### src/rtl/serial_pattern_scan.sv
// serial_pattern_scan: byte-fed MSB-first serializer with overlapping pattern detector and per-frame match count
module serial_pattern_scan #(
    parameter int PAT_W = 4,
    parameter int CNT_W = 8
) (
    input  logic             clk,
    input  logic             rst,
    input  logic             cfg_we,
    input  logic [PAT_W-1:0] cfg_pattern,
    input  logic             in_valid,
    input  logic [7:0]       in_data,
    input  logic             in_last,
    output logic             in_ready,
    output logic             match_pulse,
    output logic [CNT_W-1:0] match_count,
    output logic             done,
    output logic             busy
);
    typedef enum logic [1:0] {IDLE, SHIFT, DONE} state_t;
    localparam logic [PAT_W-1:0] PAT_RST = PAT_W'(4'b1011);
    localparam logic [2:0]       FULL    = 3'(PAT_W - 1);
    state_t             state_q;
    logic [PAT_W-1:0]   pat_q;
    logic [PAT_W-2:0]   win_q;
    logic [2:0]         fill_q;
    logic [7:0]         byte_q;
    logic               last_q;
    logic [2:0]         idx_q;
    logic               open_q;
    logic               pulse_q;
    logic               done_q;
    logic [CNT_W-1:0]   cnt_q;
    logic [PAT_W-1:0]   cand_d;
    logic [PAT_W-2:0]   win_d;
    logic               hit_d;
    assign cand_d      = {win_q, byte_q[~idx_q]};
    assign win_d       = cand_d[PAT_W-2:0];
    assign hit_d       = (fill_q == FULL) && (cand_d == pat_q);
    assign in_ready    = (state_q == IDLE);
    assign busy        = (state_q != IDLE) || open_q;
    assign match_pulse = pulse_q;
    assign match_count = cnt_q;
    assign done        = done_q;
    // Frame FSM: accept a byte, shift it out bit by bit through the detector, close frame on last
    always_ff @(posedge clk or posedge rst) begin
        if (rst) begin
            state_q <= IDLE;
            pat_q   <= PAT_RST;
            win_q   <= '0;
            fill_q  <= '0;
            byte_q  <= '0;
            last_q  <= 1'b0;
            idx_q   <= '0;
            open_q  <= 1'b0;
            pulse_q <= 1'b0;
            done_q  <= 1'b0;
            cnt_q   <= '0;
        end else begin
            pulse_q <= 1'b0;
            done_q  <= 1'b0;
            if (cfg_we && !busy) pat_q <= cfg_pattern;
            case (state_q)
                IDLE: if (in_valid) begin
                    byte_q  <= in_data;
                    last_q  <= in_last;
                    idx_q   <= '0;
                    state_q <= SHIFT;
                    if (!open_q) begin
                        cnt_q  <= '0;
                        open_q <= 1'b1;
                    end
                end
                SHIFT: begin
                    win_q <= win_d;
                    if (fill_q != FULL) fill_q <= fill_q + 3'd1;
                    if (hit_d) begin
                        pulse_q <= 1'b1;
                        cnt_q   <= cnt_q + CNT_W'(cnt_q != '1);
                    end
                    idx_q <= idx_q + 3'd1;
                    if (idx_q == 3'd7) begin
                        state_q <= last_q ? DONE : IDLE;
                        done_q  <= last_q;
                    end
                end
                DONE: begin
                    win_q   <= '0;
                    fill_q  <= '0;
                    open_q  <= 1'b0;
                    state_q <= IDLE;
                end
                default: state_q <= IDLE;
            endcase
        end
    end
endmodule
### config.mk
export PLATFORM = asap7
export DESIGN_NAME = serial_pattern_scan
export DESIGN_NICKNAME = d
export VERILOG_FILES = /design/src/rtl/serial_pattern_scan.sv
export SDC_FILE = /design/constraint.sdc
export NUM_CORES = 1
export LEC_CHECK = 0
export ABC_AREA = 1
export BUFFER_PORTS_ARGS = -buffer_cell BUFx2_ASAP7_75t_R
export CORE_MARGIN = 0.75
export CORE_UTILIZATION = 50
export CORNER = TC
export DETAILED_ROUTE_END_ITERATION = 7
export GPL_TIMING_DRIVEN = 0
export MAX_ROUTING_LAYER = M5
export PLACE_DENSITY = 0.81
export SYNTH_ARGS = -nofsm -noshare
export SYNTH_HDL_FRONTEND = slang
export SYNTH_SLANG_ARGS = --single-unit
### constraint.sdc
# times in ps, capacitances in fF
create_clock -name clk -period 910 [get_ports clk]
set_input_delay 45.5 -clock clk [delete_from_list [all_inputs] [get_ports clk]]
set_output_delay 45.5 -clock clk [all_outputs]
set_load 10 [all_outputs]
==> results of run 1 <==
[registers in the layout (all words and copies together), names as in the netlist]
name	count
last_q	1
state_q	2
match_count	8
open_q	1
pat_q	4
idx_q	3
win_q	3
fill_q	3
byte_q	8
match_pulse	1
done	1
[power by group through the flow]
stage | Clock (mW) | Combinational, mW | Sequential [mW]
3_3_place_gp | 0 | 0.173 | 0.0951
3_5_place_dp | 0 | 0.176 | 0.0955
6_report | 0.0281 | 0.176 | 0.0938
2_1_floorplan | 0 | 0.156 | 0.0925
5_1_grt | 0.0296 | 0.185 | 0.0953
4_1_cts | 0.0285 | 0.176 | 0.0939
[path summary, 6_finish.rpt]
path,endpoint,cells after the start,startpoint
min in group asynchronous,match_count[2],3,rst
min reg2reg,match_count[0],1,match_count[0]
max reg2reg,match_count[2],10,idx_q[0]
max in group asynchronous,pat_q[1],4,rst
min,byte_q[6],2,in_data[6]
max,match_count[2],10,idx_q[0]
[timing repair]
action / in CTS / in global routing
gates resized for setup: 0 / 0
hold buffers: 0 / 1
hold endpoints to repair: 0 / 5
[area by class of cell]
type | instances | area, um^2
fill | 376 | 24.0
multi-input combinational | 152 | 15.6
sequential | 35 | 13.3
timing repair buffer | 31 | 2.52
inverter | 40 | 1.81
tap | 58 | 1.69
tie | 35 | 1.53
buffer | 6 | 0.583
clock buffer | 6 | 0.569
clock inverter | 2 | 0.175
[metrics by stage]
step | power, mW | hold slack, ps
after floorplan | 0.249 | 53.4
after global placement | 0.268 | 56.9
after detailed placement | 0.271 | 58.1
after CTS | 0.299 | 3.74
after global routing | 0.310 | 1.71
final | 0.298 | 4.93
[cell usage in the layout (no fill, tap or decap), drive strengths merged]
master / instances
BUF: 43
NOR2: 42
INV: 42
DFFASRHQN: 35
TIEHI: 35
NAND2: 22
AOI21: 21
OAI21: 19
AO21: 17
OA21: 6
AND2: 4
XNOR2: 3
NAND3: 3
AO32: 3
NOR3: 3
AND3: 2
OR3: 2
OAI22: 2
OR4: 1
OA211: 1
AO22: 1
[routing by layer]
layer	vias up	routed length, um	global-route usage, %
M4	17	35	1.82
M2	1185	205	18.6
M3	92	272	15.8
M1	855	-	-
M7	-	0	-
M6	0	0	-
M5	0	14	2.49
[kinds of logic (layout without fill, tap and decap cells)]
kind of cell,Yosys count,in the layout,synth area share [%]
compound gates,70,70,24.4
xor+xnor,3,3,1.54
buf+inv,46,85,7.64
flops,35,35,42.4
other cells,1,35,0.140
simple gates,79,79,23.9
==> results.json, run 1 <==
{
  "crit_fanout": 10,
  "power.density_nw_per_um2": 7890,
  "worstMarginPinSlew_ps": 86.8,
  "start_util_pct": 50.7,
  "grt_pass1_wl_um": 903,
  "ir_drop_mv": 1.74,
  "grt_pass1_vias": 2028,
  "crit_required_ps": 945,
  "clock_tree.buffer_depth": 2,
  "placed_cells": 354,
  "viasPerCell": 5.89,
  "p_int_mw": 0.146,
  "overflow": 0,
  "fin_skew_ps": 5.48,
  "synth_most_common_cell": "NOR2x1",
  "area_delta_synth_final_pct": 20.6,
  "ys_seq_elements": 35,
  "vias": 2149,
  "crit_type": "reg -> reg",
  "worst_setup_path_end_kind": "register",
  "max_stage_delay_ps": 81,
  "cp_slowest_cell": "DFFASRHQNx1",
  "die_area_um2": 88.6,
  "p_switching_mw": 0.152,
  "final_util_pct": 61.2,
  "dpl-instance-area_um2": 36.5,
  "pwr-share-seq_pct": 31.5,
  "cp.arrival_ps": 358,
  "rows": 29,
  "firstDrtPassIters": 2,
  "ioPinCount": 29,
  "leakagePower_nw": 23.4,
  "dp_slack_ps": 590,
  "cts_root_buf": "BUFx2",
  "hold_class": "in -> reg",
  "power_frac_comb_pct": 59.1,
  "ys_warn_count": 1,
  "maxCapViolations": 0,
  "nNetsFinal": 323,
  "drt_wl_total_um": 527,
  "synth_top_cell_area_share_pct": 42.4,
  "clk_latency_ps": 54,
  "crit_chain": "BUFx6f, NOR2x2, INVx1, AOI21x1, NOR2x1, OAI21x1, AOI21x1, OAI21x1, NOR2x1, NOR2x1",
  "drt-wirelength-per-cell_um": 1.44,
  "rsz0062_at_grt": "false",
  "io_buffers": 28,
  "synth_cells": 234,
  "die_w_um": 9.41,
  "grt_usage_pct": 10.3,
  "synthArstFlopShare_pct": 100,
  "synth_commonest_cells": "NOR2x1, INVx1, DFFASRHQNx1, NAND2x1, AOI21x1",
  "startpoint_type": "register",
  "drt_drc_violations_left": 0,
  "cts_setup_buffers": 0,
  "swShare_pct": 51.1,
  "finalWorstSetupSlack_ps": 587,
  "ys_seq_area_share_pct": 42.4,
  "max_slew_margin_pct": 72.9,
  "syn_avg_cell_area_um2": 0.134,
  "worst-path-buf-inv": 2,
  "synth_area_um2": 31.3,
  "ys_types": 24,
  "numClockSinks": 35,
  "drive_above_1_share_pct": 21.2,
  "status": "finished, final reports clean",
  "dp_hpwl_um": 395,
  "diodes": 0,
  "cp_common_cell": "NOR2x1",
  "place_congestion": 0.582,
  "core_um2": 61.7,
  "synth_area_leaders": "DFFASRHQNx1, NOR2x1, AOI21x1",
  "ant_nets": 0,
  "cts_max_level": 2,
  "synth_flop_cell": "DFFASRHQNx1",
  "setup_violations": 0,
  "fmax_mhz": 3090,
  "period_minus_slack_ps": 323,
  "drv_slew": 0,
  "die_h_um": 9.41,
  "finalSetupTns_ps": 0,
  "cts_tree": "done",
  "grt_max_degree": 36,
  "final_area_um2": 37.8,
  "fin_cells": 365,
  "hold_violations": 0,
  "cts_buffers": 5,
  "clk_pin_slew_ps": 36,
  "pwr-share-clk_pct": 9.4,
  "critical-path-top-delay-family": "compound AO/OA/AOI/OAI gates",
  "initialDrtViolationCount": 42,
  "yosysTopAreaCell": "DFFASRHQNx1",
  "reg2reg_slack_ps": 587,
  "fin_crit_sh_pct": 35.5
}
No activity file was read; power rests on OpenSTA's default activity.
==> run 2: changes to the inputs <==
- clock period: 910 -> 300 ps (I/O delays scaled with it)
==> run 2 against run 1 <==
  * The run now ends with setup timing unresolved
  * Clock-buffer cell count rose by 2
  * Global-route usage rose by 1.3 points
  * Clock power rose to 3.1 times the previous value
  * Core utilization rose by 4.7 points
  * Fmax rose by 7.3%
  * Via count rose by 6.7%
  * Sequential cell count did not move
  * Total power rose to 3.2 times the previous value
  * First-iteration DRC count rose by 17%
==> results.json, run 2 (same netlist as run 1, synthesis figures left out) <==
{
  "maxCapViolations": 0,
  "crit_required_ps": 334,
  "violations": "setup timing",
  "fill_cells": 325,
  "drt-wirelength-per-cell_um": 1.46,
  "overflow": 0,
  "vias": 2292,
  "period_minus_slack_ps": 301,
  "core_um2": 61.7,
  "drt_drc_violations_left": 0,
  "final_common_cell": "BUFx2",
  "ioPinCount": 29,
  "grt_usage_pct": 11.6,
  "viasPerCell": 5.73,
  "drv_slew": 0,
  "status": "finished, violations left",
  "fin_cells": 400,
  "r2r_start": "idx_q[0]",
  "grt_max_degree": 36,
  "setup_violations": 1,
  "cts_tree": "done",
  "crit_type": "reg -> reg",
  "clk_pin_slew_ps": 32,
  "cp_common_cell": "NOR2x1",
  "initialDrtViolationCount": 49,
  "drt_wl_total_um": 583,
  "ant_nets": 0,
  "grt_pass1_wl_um": 1010,
  "io_buffers": 28,
  "start_util_pct": 50.7,
  "max_slew_margin_pct": 72.3,
  "finalSetupTns_ps": -1.33,
  "crit_chain": "BUFx6f, NOR2x2, INVx2, AOI21x1, NOR2x1, OAI21x1, AOI21x1, OAI21x1, BUFx6f, NOR2x1, NOR2x1",
  "dp_hpwl_um": 393,
  "rows": 29,
  "nNetsFinal": 358,
  "die_w_um": 9.41,
  "startpoint_type": "register",
  "power.density_nw_per_um2": 23100,
  "finalPower_mw": 0.940,
  "ir_drop_mv": 5.29,
  "placed_cells": 354,
  "hold_violations": 0,
  "final_util_pct": 65.8,
  "fmax_mhz": 3320,
  "area_delta_synth_final_pct": 29.7,
  "cp_slowest_cell": "DFFASRHQNx1",
  "fin_crit_sh_pct": 100,
  "reg2reg_slack_ps": -1,
  "fin_skew_ps": 4.93,
  "worst_setup_path_end_kind": "register",
  "firstDrtPassIters": 4,
  "cts_buffers": 5,
  "place_congestion": 0.594,
  "finalWorstSetupSlack_ps": -1.33,
  "cp.arrival_ps": 335,
  "numClockSinks": 35,
  "layout_common_cells": "BUFx2, NOR2x1, DFFASRHQNx1, TIEHIx1, INVx1",
  "diodes": 0,
  "cp-startpoint": "idx_q[0]",
  "r2r-end": "match_count[1]",
  "max_stage_delay_ps": 82,
  "grt_pass1_vias": 2308,
  "die_area_um2": 88.6,
  "hold_class": "in -> async",
  "r2r_cells": 11,
  "cts_max_level": 2,
  "timing.hold.ws_ps": 4.75,
  "worstMarginPinSlew_ps": 88.6,
  "die_h_um": 9.41,
  "leakagePower_nw": 26.6,
  "clk_latency_ps": 52,
  "dp_slack_ps": -18.3,
  "final_area_um2": 40.6,
  "cts_root_buf": "BUFx2",
  "drive_above_1_share_pct": 31.0,
  "crit_fanout": 6,
  "rsz0062_at_grt": "true",
  "worstSetupEndpoint": "match_count[1]",
  "dpl-instance-area_um2": 36.6,
  "clock_tree.buffer_depth": 2
}
run 2: changes by cell type in the layout (fill, tap and decap cells not counted), sizes merged:
cell / delta
BUF: +37
INV: -2
run 2: worst min path at each step:
| stage | from | to | slack [ps] | cells after the start |
|---|---|---|---|---|
| after floorplan | in_data[0] | byte_q[0] | 23 | 1 |
| after global placement | in_data[7] | byte_q[7] | 39 | 2 |
| after detailed placement | in_data[0] | byte_q[0] | 40 | 2 |
| after CTS | cfg_we | pat_q[2] | 7 | 3 |
| after global routing | rst | match_count[7] | 6 | 4 |
| final | rst | match_count[2] | 5 | 4 |
run 2: routing by layer:
metal,GRT usage (%),wire length [um]
M7,-,0
M6,-,0
M5,2.59,14
M4,2.52,46
M3,18.8,306
M2,19.4,215
run 2: final cells by class:
type / count / area, um^2 / share of cell area, %
repair buffers: 66 / 5.18 / 12.7
inverters: 40 / 1.87 / 4.59
flip-flops and latches: 35 / 13.3 / 32.7
clock buffers: 8 / 0.787 / 1.94
well taps: 58 / 1.69 / 4.16
tie cells: 35 / 1.53 / 3.77
plain buffers: 6 / 0.583 / 1.44
multi-input cells: 152 / 15.7 / 38.7
run 2: critical path: cells and delay by family, from the launching register on:
kind,cells,cell delay [ps]
AO/OA/AOI/OAI,4,71
AND/OR/NAND/NOR,4,59
buffers and inverters,3,68
flip-flops,1,82
run 2: timing repair:
action | 4_1_cts | 5_1_grt
cloned | 1 | 0
pin swaps | 8 | 2
gates resized for setup | 6 | 0
hold buffers | 27 | 2
endpoints found under the setup margin | 8 | 8
endpoints found under the hold margin | 17 | 7
setup buffers | 4 | 1
run 2: power by group:
part,switching (mW),internal [mW]
Combinational,0.352,0.212
Sequential,0.0712,0.216
Clock,0.0459,0.0424
Total,0.469,0.471
==> run 3: changes to the inputs <==
- MAX_ROUTING_LAYER: M5 -> not set
- RECOVER_POWER: not set -> 100
==> run 3 against run 2 <==
  * The run still ends with setup timing unresolved
  * Worst setup slack got worse by 0.80 ps
  * Sequential cell count did not move
  * Clock skew fell by 0.28 ps
  * Clock-buffer cell count did not move
==> results.json, run 3 (same netlist as run 1, synthesis figures left out) <==
{
  "drv_slew": 0,
  "dp_hpwl_um": 393,
  "grt_pass1_vias": 2314,
  "hold_class": "in -> async",
  "drive_above_1_share_pct": 30.7,
  "grt_pass1_wl_um": 1010,
  "worst_setup_path_end_kind": "register",
  "fin_cells": 400,
  "ioPinCount": 29,
  "leakagePower_nw": 26.2,
  "fmax_mhz": 3310,
  "firstDrtPassIters": 4,
  "viasPerCell": 5.85,
  "die_w_um": 9.41,
  "clk_latency_ps": 53,
  "cts_root_buf": "BUFx2",
  "startpoint_type": "register",
  "vias": 2339,
  "crit_type": "reg -> reg",
  "place_congestion": 0.559,
  "drt-wirelength-per-cell_um": 1.46,
  "power.density_nw_per_um2": 23200,
  "swShare_pct": 49.9,
  "timing.hold.ws_ps": 2.41,
  "p_switching_mw": 0.469,
  "finalSetupTns_ps": -2.12,
  "cts_buffers": 5,
  "violations": "setup timing",
  "grt_max_degree": 36,
  "nNetsFinal": 358,
  "hold_violations": 0,
  "die_area_um2": 88.6,
  "overflow": 0,
  "fin_skew_ps": 4.65,
  "area_delta_synth_final_pct": 29.0,
  "cts_tree": "done",
  "start_util_pct": 50.7,
  "maxCapViolations": 0,
  "worstMarginPinSlew_ps": 91.2,
  "ant_nets": 0,
  "layout_common_cells": "BUFx2, NOR2x1, DFFASRHQNx1, TIEHIx1, INVx1",
  "fill_cells": 323,
  "power_frac_comb_pct": 60.0,
  "diodes": 0,
  "period_minus_slack_ps": 302,
  "io_buffers": 28,
  "rows": 29,
  "cp.arrival_ps": 336,
  "placed_cells": 354,
  "rsz0062_at_grt": "true",
  "initialDrtViolationCount": 50,
  "clock_tree.buffer_depth": 2,
  "die_h_um": 9.41,
  "final_common_cell": "BUFx2",
  "pwr-share-seq_pct": 30.6,
  "numClockSinks": 35,
  "pwr-share-clk_pct": 9.4,
  "ir_drop_mv": 5.31,
  "clk_pin_slew_ps": 32,
  "core_um2": 61.7,
  "finalWorstSetupSlack_ps": -2.12,
  "setup_violations": 1,
  "drt_wl_total_um": 582,
  "fin_crit_sh_pct": 101,
  "cts_max_level": 2,
  "crit_fanout": 6,
  "grt_usage_pct": 8.93,
  "drt_drc_violations_left": 0,
  "finalPower_mw": 0.939,
  "status": "finished, violations left",
  "crit_required_ps": 334,
  "max_slew_margin_pct": 71.5,
  "p_int_mw": 0.470
}
-- run 3: metrics by stage --
step                setup WS, ps  utilization (%)  cell area, um^2
global route               -15.1             65.4             40.4
detailed placement         -18.3             59.2             36.6
floorplan                   2.25                -             32.8
global placement           -17.1             59.2             36.6
CTS                         1.08             64.7             40.0
finish                     -2.12             65.4             40.4
-- run 3: power by group through the flow --
stage / clock, mW / sequential (mW) / combinational, mW
4_1_cts: 0.0881 / 0.287 / 0.558
3_3_place_gp: 0 / 0.289 / 0.526
5_1_grt: 0.0925 / 0.292 / 0.593
6_report: 0.0887 / 0.287 / 0.563
3_5_place_dp: 0 / 0.290 / 0.531
2_1_floorplan: 0 / 0.281 / 0.474
-- run 3: worst paths after layout --
path                                 from              to  slack (ps)  cells after the start
setup / recovery                 idx_q[0]  match_count[1]          -2                     10
hold / removal                        rst  match_count[2]           2                      4
setup reg to reg                 idx_q[0]  match_count[1]          -2                     10
max in group asynchronous             rst        pat_q[3]         119                      7
hold reg to reg            match_count[0]  match_count[0]          55                      1
min in group clk                   cfg_we        pat_q[2]           9                      3
-- run 3: metal layers --
layer,routed length [um],global-route usage (%),vias to the layer above
M1,-,-,925
M2,208,19.4,1264
M3,305,18.9,130
M4,53,2.57,20
M5,14,2.39,0
M6,0,0,0
M7,0,0,-
-- run 3: critical path, stage by stage, from the launching register on --
cell and delay [ps]:
DFFASRHQNx1 82, BUFx6f 33, NOR2x2 15, INVx2 9
AOI21x1 18, OAI21x1 15, NAND2x1 22, OAI21x1 14
OAI21x1 38, AOI21x1 19, NOR2x1 15
-- run 3: cell type report --
type | instances | area [um^2] | area share, %
multi-input combinational | 152 | 15.7 | 38.9
clock buffer | 8 | 0.787 | 1.95
timing repair buffer | 66 | 4.96 | 12.3
tap | 58 | 1.69 | 4.19
buffer | 6 | 0.583 | 1.44
tie | 35 | 1.53 | 3.79
inverter | 40 | 1.85 | 4.58
sequential | 35 | 13.3 | 32.8
-- run 3: what timing repair did --
item                       4_1_cts  5_1_grt
setup buffers                    4        1
gates resized for setup          6        0
gates cloned                     1        0
setup endpoints to repair        8        8
hold buffers                    27        2
hold endpoints to repair        17        7
pin swaps                        8        2
